**config.mk**
```make
export PLATFORM = asap7
export DESIGN_NAME = dyn_mem_responder
export DESIGN_NICKNAME = d
export VERILOG_FILES = /design/src/rtl/dyn_mem_responder.sv
export SDC_FILE = /design/constraint.sdc
export NUM_CORES = 1
export LEC_CHECK = 0
export ABC_CLOCK_PERIOD_IN_PS = 390
export BUFFER_PORTS_ARGS = -buffer_cell BUFx2_ASAP7_75t_R
export CORE_UTILIZATION = 55
export CORNER = TC
export CTS_BUF_LIST = BUFx8_ASAP7_75t_R
export DETAILED_ROUTE_END_ITERATION = 10
export GPL_TIMING_DRIVEN = 0
export PLACE_DENSITY = 0.75
export RECOVER_POWER = 100
export SYNTH_ARGS = -nofsm -noshare
export SYNTH_HDL_FRONTEND = slang
export SYNTH_SLANG_ARGS = --single-unit
```
**constraint.sdc**
```tcl
# times in ps, capacitances in fF
create_clock -name clk -period 390 [get_ports clk]
set_clock_uncertainty 5 [all_clocks]
set_input_delay 58.5 -clock clk [delete_from_list [all_inputs] [get_ports clk]]
set_output_delay 58.5 -clock clk [all_outputs]
set_load 1 [all_outputs]
```
**src/rtl/dyn_mem_responder.sv**
```systemverilog
// Memory-side responder for a single shared dynamic memory port.
// Accepts level-held read/write requests, waits a fixed latency, then
// returns a one-cycle done pulse. Every output comes straight from a flop.
module dyn_mem_responder #(
    parameter int unsigned WIDTH         = 32,
    parameter int unsigned SIZE          = 16,
    parameter int unsigned IDX_SIZE      = 4,
    parameter int unsigned READ_LATENCY  = 2,
    parameter int unsigned WRITE_LATENCY = 1
) (
    input  logic                clk,
    input  logic                reset,
    input  logic [IDX_SIZE-1:0] mem_addr,
    input  logic                mem_read_en,
    input  logic                mem_write_en,
    input  logic [WIDTH-1:0]    mem_in,
    output logic [WIDTH-1:0]    mem_out,
    output logic                mem_read_done,
    output logic                mem_write_done
);

    localparam int unsigned AW = (SIZE > 1) ? $clog2(SIZE) : 1;
    // Busy-state reload values; a latency of 1 skips the busy state entirely.
    localparam logic [7:0] RdReload = (READ_LATENCY >= 2) ? 8'(READ_LATENCY - 2) : 8'd0;
    localparam logic [7:0] WrReload = (WRITE_LATENCY >= 2) ? 8'(WRITE_LATENCY - 2) : 8'd0;

    if (READ_LATENCY < 1 || READ_LATENCY > 255) begin : g_bad_rd_lat
        $error("dyn_mem_responder: READ_LATENCY must be in 1..255");
    end
    if (WRITE_LATENCY < 1 || WRITE_LATENCY > 255) begin : g_bad_wr_lat
        $error("dyn_mem_responder: WRITE_LATENCY must be in 1..255");
    end
    if (SIZE > (2 ** IDX_SIZE)) begin : g_bad_size
        $error("dyn_mem_responder: SIZE exceeds the address space of IDX_SIZE");
    end

    typedef enum logic [2:0] {StIdle, StRBusy, StWBusy, StRDone, StWDone} state_e;

    state_e              state_q, state_d;
    logic [7:0]          cnt_q, cnt_d;
    logic [IDX_SIZE-1:0] addr_q, addr_d;
    logic [WIDTH-1:0]    data_q, data_d;
    logic [WIDTH-1:0]    out_q, out_d;
    logic                rd_done_q, wr_done_q;

    logic                enter_rdone, enter_wdone;
    logic [IDX_SIZE-1:0] acc_addr;
    logic [WIDTH-1:0]    acc_data;
    logic                in_range;
    logic                mem_we;

    logic [WIDTH-1:0]    mem_q [SIZE];

    // Next-state, counter and read-data selection.
    always_comb begin
        state_d     = state_q;
        cnt_d       = cnt_q;
        addr_d      = addr_q;
        data_d      = data_q;
        enter_rdone = 1'b0;
        enter_wdone = 1'b0;
        // With latency 1 the access completes on the accepting edge, so the
        // live inputs stand in for the not-yet-latched copies.
        acc_addr    = addr_q;
        acc_data    = data_q;
        unique case (state_q)
            StIdle: begin
                if (mem_read_en) begin
                    addr_d   = mem_addr;
                    acc_addr = mem_addr;
                    if (READ_LATENCY == 1) begin
                        state_d     = StRDone;
                        enter_rdone = 1'b1;
                    end else begin
                        state_d = StRBusy;
                        cnt_d   = RdReload;
                    end
                end else if (mem_write_en) begin
                    addr_d   = mem_addr;
                    data_d   = mem_in;
                    acc_addr = mem_addr;
                    acc_data = mem_in;
                    if (WRITE_LATENCY == 1) begin
                        state_d     = StWDone;
                        enter_wdone = 1'b1;
                    end else begin
                        state_d = StWBusy;
                        cnt_d   = WrReload;
                    end
                end
            end
            StRBusy: begin
                if (cnt_q == 8'd0) begin
                    state_d     = StRDone;
                    enter_rdone = 1'b1;
                end else begin
                    cnt_d = cnt_q - 8'd1;
                end
            end
            StWBusy: begin
                if (cnt_q == 8'd0) begin
                    state_d     = StWDone;
                    enter_wdone = 1'b1;
                end else begin
                    cnt_d = cnt_q - 8'd1;
                end
            end
            StRDone, StWDone: state_d = StIdle;
            default:          state_d = StIdle;
        endcase

        in_range = (32'(acc_addr) < SIZE);
        mem_we   = enter_wdone && in_range;
        out_d    = out_q;
        if (enter_rdone) begin
            out_d = in_range ? mem_q[acc_addr[AW-1:0]] : '0;
        end
    end

    // Control and output registers with synchronous reset.
    always_ff @(posedge clk) begin
        if (reset) begin
            state_q   <= StIdle;
            cnt_q     <= '0;
            addr_q    <= '0;
            data_q    <= '0;
            out_q     <= '0;
            rd_done_q <= 1'b0;
            wr_done_q <= 1'b0;
        end else begin
            state_q   <= state_d;
            cnt_q     <= cnt_d;
            addr_q    <= addr_d;
            data_q    <= data_d;
            out_q     <= out_d;
            rd_done_q <= enter_rdone;
            wr_done_q <= enter_wdone;
        end
    end

    // Storage array: not cleared by reset; a reset edge suppresses the commit.
    always_ff @(posedge clk) begin
        if (!reset && mem_we) begin
            mem_q[acc_addr[AW-1:0]] <= acc_data;
        end
    end

    assign mem_out        = out_q;
    assign mem_read_done  = rd_done_q;
    assign mem_write_done = wr_done_q;

endmodule

```
# Yosys cells after proc, flatten, opt, wreduce, memory -nomap -nowiden
# Memories as Yosys holds them, arrays and structs flattened. A register that Yosys moved wholly into a read port is not among the register bits.
# Index checks and enable logic that the tools add are counted.
[totals]
regBits = 49
ramBits = 512
inputBits = 40
output_inout_bits = 34
word_cells = 44
n_memories = 1
[classes]
add_sub_neg = 1
n_eq_ne = 7
muxes = 21
n_reduce_logical = 8
[mem_list]
columns = ["memory", "words", "width", "read_ports", "rd_clocked_by_memory_dff", "wr", "line_no", "source"]
rows = [
  ["mem_q", 16, 32, 1, 1, 1, "52", "logic [WIDTH-1:0] mem_q [SIZE];"],
]
[ops]
columns = ["op", "n"]
rows = [
  ["$mux 32", 3],
  ["$mux 8", 2],
  ["$pmux 8 s2", 1],
  ["$mux 3", 4],
  ["$mux 4", 3],
  ["$pmux 3 s3", 1],
  ["$logic_not 8->1", 1],
  ["$ne 2x2->1 const B", 4],
  ["$sub 8x1->8 const B", 1],
  ["$mux 1", 6],
  ["$reduce_and 3->1", 2],
  ["$eq 3x1->1 const B", 1],
  ["$eq 3x2->1 const B", 1],
  ["$logic_not 3->1", 1],
  ["$ne 3x3->1 const B", 1],
  ["$pmux 1 s2", 1],
  ["$reduce_bool 2->1", 1],
  ["$reduce_or 2->1", 1],
  ["$logic_and 1x1->1", 1],
  ["$logic_not 1->1", 1],
]

# Depth between registers and ports, before layout
# Gate-level depths: netlist of run 1.
[logic_depth]
depth_word = 6
ltp_mapped = 11
depth_no_buf = 6

# Least setup slack after synthesis of run 1
# Ideal clock, no wire load.
[synth_timing]
path_kind = "register -> register"
from = "reg state_q[2]"
to = "mem mem_q[15][23]"
setup_ps = 18.9
arrival_time_ps = 341.3
t_required_ps = 366.1
setup_slack_ps = 24.8
path_stages_with_launch = 10
path_buffers = 3
synth_period_minus_slack_ps = 365.2
cell_sequence = "DFFHQNx1 -> AND3x1 -> BUFx6f -> AND4x2 -> NOR2x2 -> OR4x1 -> BUFx3 -> BUFx3 -> NAND2x1 -> OA21x2"
[synth_via]
elab_chain_cells = 5
elab_cells_between_ends = 8
classes_between = "eq/ne (1); mux (5); reduce/logical (2)"
[synth_lines]
columns = ["element", "line_no", "source"]
rows = [
  ["start, declared", "39", "state_e state_q, state_d;"],
  ["start signal, assigned", "123", "state_q <= StIdle;"],
  ["start signal, assigned", "131", "state_q <= state_d;"],
  ["$eq 3x2->1 / $logic_not 3->1 (equally long branches)", "66", "unique case (state_q)"],
  ["$pmux 1 s2", "66", ""],
  ["$logic_and 1x1->1", "143", "if (!reset && mem_we) begin"],
  ["$mux 1", "143", ""],
  ["$mux 1 (not written as such)", "144", "mem_q[acc_addr[AW-1:0]] <= acc_data;"],
  ["end, declared", "52", ""],
]
# Several ways; a longest one is shown, not always the timed one.

# Final worst setup path of run 1
[layout_timing]
from = "reg state_q[0]"
to = "reg out_q[9] (netlist: mem_out[9]) (read register of mem_q)"
[layout_via]
elab_chain_cells = 2
elab_cells_between_ends = 4
classes_between = "eq/ne (1); mux (2); reduce/logical (1)"
[layout_lines]
columns = ["element", "line_no", "source"]
rows = [
  ["$eq 3x1->1 / $logic_not 3->1 (equally long branches)", "66", ""],
  ["$mux 1 / $mux 4 (equally long branches)", "n/a", ""],
  ["end, declared", "43", "logic [WIDTH-1:0] out_q, out_d;"],
]
# Several ways; a longest one is shown, not always the timed one.
# A chain may end at the register's enable or synchronous reset.

==> results of run 1 <==
-- report_power, final --
part / switching, uW / total [uW] / leakage, uW / internal, uW
Combinational: 1560 / 3580 / 0.300 / 2020
Sequential: 538 / 3690 / 0.131 / 3150
Clock: 655 / 1490 / 0.0238 / 831
-- critical path, delay by kind of cell, from the launching register on --
| family | cells | cell delay, ps |
|---|---|---|
| AO/OA/AOI/OAI | 4 | 144 |
| buffers and inverters | 3 | 89 |
| flip-flops | 1 | 67 |
| AND/OR/NAND/NOR | 2 | 65 |
-- per-stage QoR --
step | TNS [ps] | total power (uW)
2_1_floorplan | 0 | 6690
3_3_place_gp | -8244 | 7190
3_5_place_dp | -9692 | 7240
4_1_cts | -3.76 | 8700
5_1_grt | -44.5 | 8980
6_report | 0 | 8760
-- worst max-delay path by stage --
| stage | start | to | cells after the start |
|---|---|---|---|
| 6_report | state_q[0]$_SDFFE_PP0P_ | mem_out[9]$_SDFFE_PP0P_ | 9 |
| 2_1_floorplan | state_q[2]$_SDFFE_PP0P_ | mem_q[15][23]$_DFFE_PP_ | 9 |
| 5_1_grt | state_q[2]$_SDFFE_PP0P_ | mem_out[10]$_SDFFE_PP0P_ | 9 |
| 3_5_place_dp | state_q[2]$_SDFFE_PP0P_ | mem_q[3][16]$_DFFE_PP_ | 9 |
| 3_3_place_gp | mem_read_en | mem_q[3][14]$_DFFE_PP_ | 10 |
| 4_1_cts | state_q[1]$_SDFFE_PP0P_ | mem_out[21]$_SDFFE_PP0P_ | 10 |
-- routing by layer --
metal,track usage,part of all wire
M7,0,0
M6,0,0
M5,0.0249,0.024
M4,0.0303,0.12
M3,0.288,0.49
M2,0.337,0.37
-- state kept, by name, summed over array words and instances, names as in the netlist --
register / count
state_q: 3
cnt_q: 8
mem_read_done: 1
mem_out: 32
addr_q: 4
mem_write_done: 1
mem_q: 512
data_q: 32
-- placed cells by master (no fill, tap or decap), types with 3 or more instances in the layout --
cell type             instances
INVx1_ASAP7_75t_R           462
BUFx4f_ASAP7_75t_R           26
BUFx8_ASAP7_75t_R            94
AND4x1_ASAP7_75t_R            3
INVx2_ASAP7_75t_R             6
NOR2x2_ASAP7_75t_R            4
OAI21x1_ASAP7_75t_R           3
AND2x2_ASAP7_75t_R           37
OA21x2_ASAP7_75t_R          937
NAND2x1_ASAP7_75t_R         519
AO222x2_ASAP7_75t_R          32
OR3x1_ASAP7_75t_R             4
AO21x1_ASAP7_75t_R           25
INVx3_ASAP7_75t_R             3
NOR2x1_ASAP7_75t_R           40
DFFHQNx2_ASAP7_75t_R          3
BUFx6f_ASAP7_75t_R           40
AOI211x1_ASAP7_75t_R          3
OA211x2_ASAP7_75t_R          10
OAI22x1_ASAP7_75t_R          64
AND3x1_ASAP7_75t_R            6
AO21x2_ASAP7_75t_R           18
DFFHQNx1_ASAP7_75t_R        590
BUFx3_ASAP7_75t_R            79
AOI21x1_ASAP7_75t_R          36
BUFx2_ASAP7_75t_R           221
OR4x1_ASAP7_75t_R           115
OA31x2_ASAP7_75t_R           32
BUFx12f_ASAP7_75t_R          11
-- layout make-up --
type,count,area [sq um],area share
plain buffers,285,27.8,0.0621
clock buffers,94,16.4,0.0367
clock inverters,35,1.98,0.00443
inverters,437,19.1,0.0427
multi-input cells,1898,195,0.435
flip-flops and latches,593,173,0.386
well taps,253,7.38,0.0165
repair buffers,92,6.98,0.0156
-- repair_timing --
| action | in CTS | in global routing |
|---|---|---|
| endpoints found under the hold margin | 2 | 1 |
| gates resized for setup | 41 | 70 |
| setup buffers | 10 | 7 |
| hold buffers | 2 | 1 |
| pin swaps | 5 | 2 |
| endpoints found under the setup margin | 557 | 451 |
-- logic make-up (layout without fill, tap and decap cells) --
kind of cell / after synthesis / after routing / synth area share
XOR/XNOR: 1 / 1 / 0.000388
AND/OR/NAND/NOR: 736 / 736 / 0.162
AO/OA/AOI/OAI: 1161 / 1161 / 0.309
flip-flops: 593 / 593 / 0.419
buffers and inverters: 723 / 943 / 0.110
==> metrics.log, run 1 <==
INFO  metric r2r_slack = between 2 and 3 ps
INFO  metric final-instance-count-excl-fill = 3687
INFO  metric drt-initial-drc-count = a little under 600
INFO  metric drt_wl_total = around 10000 um
INFO  metric timing.critical_path.slowest_stage_cell = DFFHQNx2_ASAP7_75t_R
INFO  metric syn-cell-area = between 400 and 500 sq um
INFO  metric syn_inst = around 3200
INFO  metric routed_wire_length_per_instance = around 2.8 um
INFO  metric pin_count_of_the_biggest_net_entering_global_routing = 12
INFO  metric synth_top_area_share = 0.419
INFO  metric yosys_register_bits = 593
INFO  metric worst_hold_path.num_cells = 2
INFO  metric crit_path_cell_trace = NAND3x2, OA211x2, BUFx3, BUFx4f, BUFx4f, OA21x2, OR4x1, AO222x2, OA31x2
INFO  metric slew_headroom = 0.723
INFO  metric vias = approximately 30000
INFO  metric insertedDiodeCount = 0
INFO  metric postSynthAreaPerCell = around 0.13 sq um
INFO  metric drt.antenna.violating_nets = 0
INFO  metric io_pins = 74
INFO  metric crit_path_max_fanout = 10
INFO  metric worst_slew_pin_slew = 88.7 ps
INFO  metric grt_setup_unrepaired = true
INFO  metric drive_gt1_frac = 0.454
INFO  metric place_area = around 430 sq um
INFO  metric detailroute.wirelength.m4 = around 1200 um
INFO  metric r2r-start = state_q[0]$_SDFFE_PP0P_
INFO  metric crit-reg2reg-capture = mem_out[9]$_SDFFE_PP0P_
INFO  metric post-synth-top-area-cell = DFFHQNx1_ASAP7_75t_R
INFO  metric timing.hold.worst.class = in2reg
INFO  metric yosys_warnings = 1
INFO  metric htreeDepth = 3
INFO  metric ctsLongestPathBuffers = 3
INFO  metric end_kind = flip-flop
INFO  metric tritoncts = built
INFO  metric final-hold-violation-count = 0
INFO  metric num_rows = just over 100
INFO  metric nNetsFinal = between 3000 and 4000
INFO  metric setup-violations-final = 0
INFO  metric timing.hold.ws = 5.71 ps
INFO  metric gpl.final_weighted_congestion = 0.615
INFO  metric peakVddDrop = roughly 9600 uV
INFO  metric synth_commonest_cells = OA21x2_ASAP7_75t_R (937), DFFHQNx1_ASAP7_75t_R (593), NAND2x1_ASAP7_75t_R (519)
INFO  metric dieWidth = about 29 um
INFO  metric m3_routed_wl = around 5000 um
INFO  metric hpwlAfterDp = approximately 7700 um
INFO  metric cts_root_buffer = BUFx8_ASAP7_75t_R
INFO  metric core_footprint = 745 sq um
INFO  metric post-route-cell-area = approximately 450 sq um
INFO  metric maxCapViolations = 0
INFO  metric cts_made_buffers = 71
INFO  metric place_worst_setup_slack = -32.8 ps
INFO  metric grt_pass1_vias = between 20000 and 30000
INFO  metric die_h = roughly 29 um
INFO  metric final_cycle_share = 0.993
INFO  metric worst-endpoint-arrival = between 400 and 500 ps
INFO  metric final.fill_count = roughly 3800
INFO  metric synth_sequential_area_ratio = 0.419
INFO  metric routedLengthm2 = between 3000 and 4000 um
INFO  metric synthFlopType = DFFHQNx1_ASAP7_75t_R
INFO  metric cpPeakStageDelay = 67 ps
INFO  metric final_core_utilization = 0.601
INFO  metric drc = 0
INFO  metric dp_cells = ~3500
INFO  metric routed_via_density = ~8
INFO  metric max_freq = around 2600 MHz
INFO  metric worst_path_most_repeated_cell = BUFx4f_ASAP7_75t_R
INFO  metric finalWorstSetupSlack = between 2 and 3 ps
INFO  metric design.die.area = 864 sq um
INFO  metric async_flop_share = 0
INFO  metric critical_path_class = reg2reg
INFO  metric yosysUniqueCellTypes = 31
INFO  metric critical_path_launch_point_type = flip-flop
INFO  metric netlist_top_cells_area = DFFHQNx1_ASAP7_75t_R (42%), OA21x2_ASAP7_75t_R (23%), NAND2x1_ASAP7_75t_R (11%)
INFO  metric status = complete, no violations
INFO  metric report.final.slew_viol_count = 0
INFO  metric total_grt_usage = 0.140
INFO  metric io_buffer_count = between 70 and 80
INFO  metric grt_total_ovfl = 0
INFO  metric worst_hold_startpoint = mem_addr[1]
INFO  metric worst_r2r_path_depth = 9
INFO  metric power-per-cell-area = slightly below 20000 nW/um^2
INFO  metric initial_core_util = 0.554
INFO  metric dr.pass1.iters = 6
INFO  metric postSynthNetCount = between 3000 and 4000
INFO  metric power.leakage = between 0.4 and 0.5 uW
INFO  metric area_growth_syn_to_layout = 8.38%
INFO  metric clock_transition_at_the_registers_of_the_reported_paths = 15 ps
INFO  metric clkSinkCount = around 600
INFO  metric timing.critical_path.required = between 400 and 500 ps
INFO  metric synth.most_common_cell = OA21x2_ASAP7_75t_R
INFO  metric final.min_clock_period = just under 400 ps
INFO  metric clkLatencyLatePin = ~93 ps
INFO  metric worst_hold_path.endpoint = addr_q[1]$_SDFF_PP0_
INFO  metric wire_length_of_the_first_global_routing_pass = roughly 15000 um
Note: power is estimated with default switching activity, not from simulation.
==> run 2, diff against run 1 <==
- ABC_AREA: not set -> 1
==> run 2 against run 1 <==
Effect of this change: cell count rose by 17%; worst setup slack got worse by 0.75 ps; via count rose by 13%; die area rose by 15%; worst hold slack improved by 15 ps; final area rose by 17%; first-iteration DRC count rose by 11%; core utilization rose by 0.46 points; combinational power rose by 3%; synthesized cell count rose by 19%; sequential share of layout area fell by 5.7 points; non-clock buffer count rose by 113.
==> metrics.log, run 2 <==
INFO  metric netlist_top_cells_area = DFFHQNx1_ASAP7_75t_R (36%), OAI21x1_ASAP7_75t_R (36%), AOI21x1_ASAP7_75t_R (5.5%)
INFO  metric tritoncts = built
INFO  metric pin_count_of_the_biggest_net_entering_global_routing = 12 (unchanged)
INFO  metric design.die.area = 995 sq um (+15%)
INFO  metric post-synth-top-area-cell = DFFHQNx1_ASAP7_75t_R
INFO  metric core_footprint = 868 sq um (+16%)
INFO  metric clkSinkCount = 593 (unchanged)
INFO  metric internal_power = 4330 uW (-28%)
INFO  metric ctsLongestPathBuffers = 3 (unchanged)
INFO  metric dieWidth = 31.5 um (+7.3%)
INFO  metric final-hold-violation-count = 0 (unchanged)
INFO  metric synth_sequential_area_ratio = 0.360 (-0.0584)
INFO  metric dr.pass1.iters = 4 (-2)
INFO  metric timing.critical_path.required = 462 ps (-6 ps)
INFO  metric worst_hold_startpoint = mem_read_en
INFO  metric power.leakage = 0.517 uW (+14%)
INFO  metric yosysUniqueCellTypes = 26 (-16%)
INFO  metric synth.most_common_cell = OAI21x1_ASAP7_75t_R
INFO  metric syn_inst = 3817 (+19%)
INFO  metric initial_core_util = 0.553 (-0.00117)
INFO  metric gpl.final_weighted_congestion = 0.624 (+1.5%)
INFO  metric combinationalPowerShare = 0.476 (+0.067)
INFO  metric yosys_warnings = 1 (unchanged)
INFO  metric critical_path_class = reg2reg
INFO  metric clock_transition_at_the_registers_of_the_reported_paths = 14 ps (about the same)
INFO  metric postSynthNetCount = 3857 (+19%)
INFO  metric power.share.switching = 0.439 (+0.124)
INFO  metric timing.hold.worst.class = in2reg
INFO  metric wire_length_of_the_first_global_routing_pass = 16800 um (+11%)
INFO  metric report.final.slew_viol_count = 0 (unchanged)
INFO  metric power-per-cell-area = 14700 nW/um^2 (-25%)
INFO  metric synth_commonest_cells = OAI21x1_ASAP7_75t_R (1472), DFFHQNx1_ASAP7_75t_R (593), INVx1_ASAP7_75t_R (565)
INFO  metric final_cycle_share = 0.995 (+0.00192)
INFO  metric grt_setup_unrepaired = true
INFO  metric max_freq = 2580 MHz (-0.19%)
INFO  metric drive_gt1_frac = 0.201 (-0.254)
INFO  metric netSwitchingPower = 3380 uW (+23%)
INFO  metric drt-initial-drc-count = 648 (+11%)
INFO  metric maxCapViolations = 0 (unchanged)
INFO  metric die_h = 31.5 um (+7.3%)
INFO  metric grt_total_ovfl = 0 (unchanged)
INFO  metric worst_slew_pin_slew = 99.8 ps (+11.1 ps)
INFO  metric cp-endpoint = mem_out[20]$_SDFFE_PP0P_
INFO  metric vias = 33673 (+13%)
INFO  metric place_area = 493 sq um (+16%)
INFO  metric crit-reg2reg-capture = mem_out[20]$_SDFFE_PP0P_
INFO  metric drt.antenna.violating_nets = 0 (unchanged)
INFO  metric worst-endpoint-arrival = 460 ps (-6 ps)
INFO  metric clock_power_share = 0.186 (+0.016)
INFO  metric power.share.sequential = 0.338 (-0.084)
INFO  metric yosys_register_bits = 593 (unchanged)
INFO  metric finalWorstSetupSlack = 1.88 ps (-0.750 ps)
INFO  metric r2r_slack = 2 ps (about the same)
INFO  metric place_worst_setup_slack = -63.2 ps (-30.4 ps)
INFO  metric num_rows = 109 (+7.9%)
INFO  metric crit_path_max_fanout = 10 (unchanged)
INFO  metric r2r-start = state_q[1]$_SDFFE_PP0P_
INFO  metric routed_via_density = 7.77 (-3.6%)
INFO  metric drt_wl_total = 11400 um (+11%)
INFO  metric io_buffer_count = 72 (unchanged)
INFO  metric io_pins = 74 (unchanged)
INFO  metric post-route-cell-area = 525 sq um (+17%)
INFO  metric end_kind = flip-flop
INFO  metric nNetsFinal = 4049 (+18%)
INFO  metric htreeDepth = 3 (unchanged)
INFO  metric timing.hold.ws = 20.6 ps (+14.9 ps)
INFO  metric insertedDiodeCount = 0 (unchanged)
INFO  metric hpwlAfterDp = 8790 um (+14%)
INFO  metric mostFrequentLayoutCells = OAI21x1_ASAP7_75t_R (1472), INVx1_ASAP7_75t_R (591), DFFHQNx1_ASAP7_75t_R (590)
INFO  metric leading_cell_type_in_the_layout_fill_and_taps_excluded = OAI21x1_ASAP7_75t_R
INFO  metric cts_root_buffer = BUFx8_ASAP7_75t_R
INFO  metric synthFlopType = DFFHQNx1_ASAP7_75t_R
INFO  metric slew_headroom = 0.688 (-0.0348)
INFO  metric area_growth_syn_to_layout = 9.44%
INFO  metric syn-cell-area = 480 sq um (+16%)
INFO  metric total_grt_usage = 0.136 (-0.00423)
INFO  metric worst_r2r_path_depth = 11 (+2)
INFO  metric postSynthAreaPerCell = 0.126 sq um (-2.2%)
INFO  metric clkLatencyLatePin = 94 ps (about the same)
INFO  metric grt_pass1_vias = 29007 (+10%)
INFO  metric peakVddDrop = 4790 uV (-50%)
INFO  metric setup-violations-final = 0 (unchanged)
INFO  metric critical_path_launch_point_type = flip-flop
INFO  metric status = complete, no violations
INFO  metric async_flop_share = 0 (unchanged)
INFO  metric synth_top_area_share = 0.360 (-0.0584)
INFO  metric drc = 0 (unchanged)
INFO  metric cts_made_buffers = 73 (+2.8%)
INFO  metric final.min_clock_period = 388 ps (+0.750 ps)
INFO  metric critPathLaunch = state_q[1]$_SDFFE_PP0P_
INFO  metric routed_wire_length_per_instance = 2.63 um (-5.7%)
INFO  metric largest_register_ff_count = 512 (unchanged)
## run 2: changes by cell type after synthesis, sizes merged, moves of 100 or more
cell   previous run  this run
INV             437       573
AND2             37       137
NAND2           519       129
OR4             115         0
OA21            937        44
NOR2             44       218
OAI21             3      1472
AOI21            36       228
## run 2: routing by layer
layer / wire [um] / GRT usage / vias to the layer above
M1: - / - / 12731
M2: 4440 / 0.335 / 18956
M3: 5540 / 0.273 / 1756
M4: 1130 / 0.0290 / 230
M5: 261 / 0.0244 / 0
M6: 0 / 0 / 0
M7: 0 / 0 / -
## run 2: power groups by stage
stage	clock network [uW]	registers [uW]	logic, uW
CTS	1440	2610	3490
finish	1430	2610	3680
detailed placement	0	2670	3400
floorplan	0	2650	2890
global placement	0	2670	3380
global route	1500	2620	3810
## run 2: what timing repair did
action | 4_1_cts | 5_1_grt
setup buffers | 12 | 30
hold buffers | 1 | 0
hold endpoints to repair | 1 | 0
pin swaps | 10 | 20
gates cloned | 0 | 2
setup endpoints to repair | 532 | 530
gates resized for setup | 178 | 240
## run 2: metrics by stage
stage          TNS [ps]  std cells   util  power (uW)
4_1_cts           -16.5       4300  0.593        7530
6_report              0       4332  0.605        7710
5_1_grt            -520       4332  0.605        7930
2_1_floorplan         0       3817      -        5540
3_5_place_dp     -15133       4162  0.568        6070
3_3_place_gp     -14129       4162  0.568        6050
## run 2: worst min-delay path by stage
stage                              end  cells after the start
2_1_floorplan   mem_q[12][0]$_DFFE_PP_                      3
3_3_place_gp    mem_q[4][11]$_DFFE_PP_                      3
3_5_place_dp    mem_q[6][11]$_DFFE_PP_                      3
4_1_cts        state_q[0]$_SDFFE_PP0P_                      4
5_1_grt        state_q[0]$_SDFFE_PP0P_                      4
6_report       state_q[0]$_SDFFE_PP0P_                      4
## run 2: cell families after synthesis
kind of cell	after synthesis	synth area share
AO/OA/AOI/OAI	1785	0.430
buffers and inverters	946	0.116
flip-flops	593	0.360
AND/OR/NAND/NOR	493	0.0938
## run 2: cell type report
class / count / area (sq um)
clock buffer: 87 / 15.2
fill: 4663 / 343
clock inverter: 38 / 1.92
buffer: 373 / 40.4
tap: 273 / 7.96
timing repair buffer: 117 / 9.59
sequential: 593 / 173
multi-input combinational: 2278 / 252
inverter: 573 / 25.3
## run 2: critical path, cell delays in order, from the launching register on
cell and delay, ps:
DFFHQNx2_ASAP7_75t_R 75, NAND3x2_ASAP7_75t_R 39, NOR2x2_ASAP7_75t_R 28, NAND2x1_ASAP7_75t_R 20
NAND2x1_ASAP7_75t_R 25, BUFx4f_ASAP7_75t_R 36, BUFx4f_ASAP7_75t_R 40, AOI21x1_ASAP7_75t_R 20
OAI21x1_ASAP7_75t_R 12, NAND2x1_ASAP7_75t_R 20, NOR2x1_ASAP7_75t_R 19, AOI21x1_ASAP7_75t_R 14
==> run 3, diff against run 2 <==
- CORE_MARGIN: not set -> 1
- CTS_BUF_LIST: BUFx8_ASAP7_75t_R -> not set
==> run 3 against run 2 <==
Effect of this change: global-route usage is 0.10 points lower; register-to-register slack hardly changed; sequential power hardly changed.
==> metrics.log, run 3 (same netlist as run 2, synthesis figures left out) <==
INFO  metric status = complete, no violations
INFO  metric timing.critical_path.slowest_stage_cell = DFFHQNx2_ASAP7_75t_R
INFO  metric nNetsFinal = 4007 (-1.0%)
INFO  metric finalWorstSetupSlack = 3.13 ps (+1.25 ps)
INFO  metric final_core_utilization = 0.605 (-0.000638)
INFO  metric ctsLongestPathBuffers = 3 (unchanged)
INFO  metric maxCapViolations = 0 (unchanged)
INFO  metric largest_register_ff_count = 512 (unchanged)
INFO  metric timing.critical_path.required = 462 ps (about the same)
INFO  metric drive_gt1_frac = 0.194 (-0.00686)
INFO  metric routed_via_density = 7.87 (+1.3%)
INFO  metric report.final.slew_viol_count = 0 (unchanged)
INFO  metric pin_count_of_the_biggest_net_entering_global_routing = 25 (+13)
INFO  metric clock_transition_at_the_registers_of_the_reported_paths = 16 ps (+2 ps)
INFO  metric design.die.area = 995 sq um (unchanged)
INFO  metric insertedDiodeCount = 0 (unchanged)
INFO  metric leading_cell_type_in_the_layout_fill_and_taps_excluded = OAI21x1_ASAP7_75t_R
INFO  metric cts_root_buffer = BUFx8_ASAP7_75t_R
INFO  metric vias = 33572 (-0.30%)
INFO  metric gpl.final_weighted_congestion = 0.624 (unchanged)
INFO  metric final.min_clock_period = 387 ps (-1.25 ps)
INFO  metric slew_headroom = 0.695 (+0.00665)
INFO  metric worst_slew_pin_slew = 97.6 ps (-2.13 ps)
INFO  metric place_worst_setup_slack = -63.2 ps (unchanged)
INFO  metric end_kind = flip-flop
INFO  metric htreeDepth = 2 (-1)
INFO  metric io_pins = 74 (unchanged)
INFO  metric tritoncts = built
INFO  metric cpPeakStageDelay = 74 ps (about the same)
INFO  metric total_grt_usage = 0.135 (-0.000999)
INFO  metric initial_core_util = 0.553 (unchanged)
INFO  metric buffers_plus_inverters_on_the_worst_setup_path = 5 (+3)
INFO  metric final-hold-violation-count = 0 (unchanged)
INFO  metric setup-violations-final = 0 (unchanged)
INFO  metric clkLatencyLatePin = 97 ps (+3 ps)
INFO  metric dieWidth = 31.5 um (unchanged)
INFO  metric area_growth_syn_to_layout = 9.32%
INFO  metric critical_path_launch_point_type = flip-flop
INFO  metric power-per-cell-area = 14800 nW/um^2 (+1.0%)
INFO  metric routed_wire_length_per_instance = 2.66 um (+1.1%)
INFO  metric grt_total_ovfl = 0 (unchanged)
INFO  metric crit_path_max_fanout = 10 (unchanged)
INFO  metric clkSinkCount = 593 (unchanged)
INFO  metric grt_setup_unrepaired = true
INFO  metric num_rows = 109 (unchanged)
INFO  metric drt-initial-drc-count = 536 (-17%)
INFO  metric worst-endpoint-arrival = 459 ps (about the same)
INFO  metric wire_length_of_the_first_global_routing_pass = 16700 um (-0.51%)
INFO  metric io_buffer_count = 72 (unchanged)
INFO  metric post-route-cell-area = 525 sq um (-0.11%)
INFO  metric max_freq = 2580 MHz (+0.32%)
INFO  metric drt.antenna.violating_nets = 0 (unchanged)
INFO  metric die_h = 31.5 um (unchanged)
INFO  metric core_footprint = 868 sq um (unchanged)
INFO  metric power.leakage = 0.522 uW (+0.89%)
INFO  metric final_cycle_share = 0.992 (-0.00320)
INFO  metric dr.pass1.iters = 3 (-1)
INFO  metric critical_path_class = reg2reg
INFO  metric cts_made_buffers = 35 (-52%)
INFO  metric drt_wl_total = 11300 um (-0.44%)
INFO  metric hpwlAfterDp = 8790 um (unchanged)
INFO  metric timing.hold.worst.class = in2reg
INFO  metric place_area = 493 sq um (unchanged)
INFO  metric mostFrequentLayoutCells = OAI21x1_ASAP7_75t_R (1472), DFFHQNx1_ASAP7_75t_R (590), INVx1_ASAP7_75t_R (562)
INFO  metric drc = 0 (unchanged)
INFO  metric peakVddDrop = 5930 uV (+24%)
INFO  metric crit_path_cell_trace = NAND3x2, BUFx3, OA21x2, AOI21x1, INVx2, NOR2x2, INVx2, BUFx4f, BUFx6f, OAI21x1, OAI21x1
INFO  metric grt_pass1_vias = 28642 (-1.3%)
INFO  metric final.fill_count = 4651 (-0.26%)
INFO  metric cp_top_family = buffers and inverters
[run 3: cell types whose count changed in the layout (fill, tap and decap cells not counted), moves of 5 or more]
cell,before,now
BUFx4f_ASAP7_75t_R,112,99
BUFx10_ASAP7_75t_R,1,6
BUFx6f_ASAP7_75t_R,67,90
INVx1_ASAP7_75t_R,591,562
BUFx2_ASAP7_75t_R,151,145
BUFx24_ASAP7_75t_R,0,5
BUFx8_ASAP7_75t_R,87,5
BUFx16f_ASAP7_75t_R,0,31
[run 3: cell type report]
class                      instances  area, sq um  share of cell area
clock inverter                     7         1.21             0.00231
sequential                       593          173               0.330
clock buffer                      54         14.8              0.0282
buffer                           373         41.6              0.0793
timing repair buffer             113         9.20              0.0175
inverter                         573         25.3              0.0482
tap                              273         7.96              0.0152
multi-input combinational       2278          252               0.480
[run 3: path summary, 6_finish.rpt]
kind | startpoint | endpoint | slack, ps | cells after the start
worst min-delay path | mem_addr[3] | addr_q[3]$_SDFF_PP0_ | 14 | 4
worst max-delay path | state_q[1]$_SDFFE_PP0P_ | mem_q[10][27]$_DFFE_PP_ | 3 | 11
worst min register to register | mem_q[6][25]$_DFFE_PP_ | mem_q[6][25]$_DFFE_PP_ | 55 | 3
worst max register to register | state_q[1]$_SDFFE_PP0P_ | mem_q[10][27]$_DFFE_PP_ | 3 | 11
[run 3: layer usage]
layer	global-route usage	vias to the layer above	routed length (um)
M5	0.0190	4	181
M6	0	2	1
M2	0.335	19024	4450
M1	-	12622	-
M4	0.0263	150	1130
M3	0.274	1770	5560
M7	0	-	0
[run 3: where the power goes]
group	internal (uW)	leakage (uW)	switching, uW	total, uW
Combinational	1100	0.367	2600	3700
Sequential	2470	0.131	125	2600
Clock	812	0.0240	673	1480
[run 3: through the flow]
stage                     hold WS (ps)  setup TNS [ps]  instances  power (uW)
after floorplan                   54.2               0       3817        5540
after global placement            54.7          -14129       4162        6050
after detailed placement          55.4          -15133       4162        6070
after CTS                         7.29           -80.0       4239        7590
after global routing              9.18            -205       4264        7980
final                             14.2               0       4264        7780
[run 3: repair_timing]
item                       CTS  global route
hold endpoints to repair     1             0
setup endpoints to repair  532           488
gates resized for setup    212           244
hold buffers                 1             0
cloned                       0             4
pin swaps                   13            16
setup buffers               15            21
[run 3: tightest hold or removal path, delay by kind of cell]
| family | cells | cell delay (ps) |
|---|---|---|
| AO/OA/AOI/OAI | 1 | 21 |
| buffers and inverters | 2 | 24 |
| AND/OR/NAND/NOR | 1 | 25 |
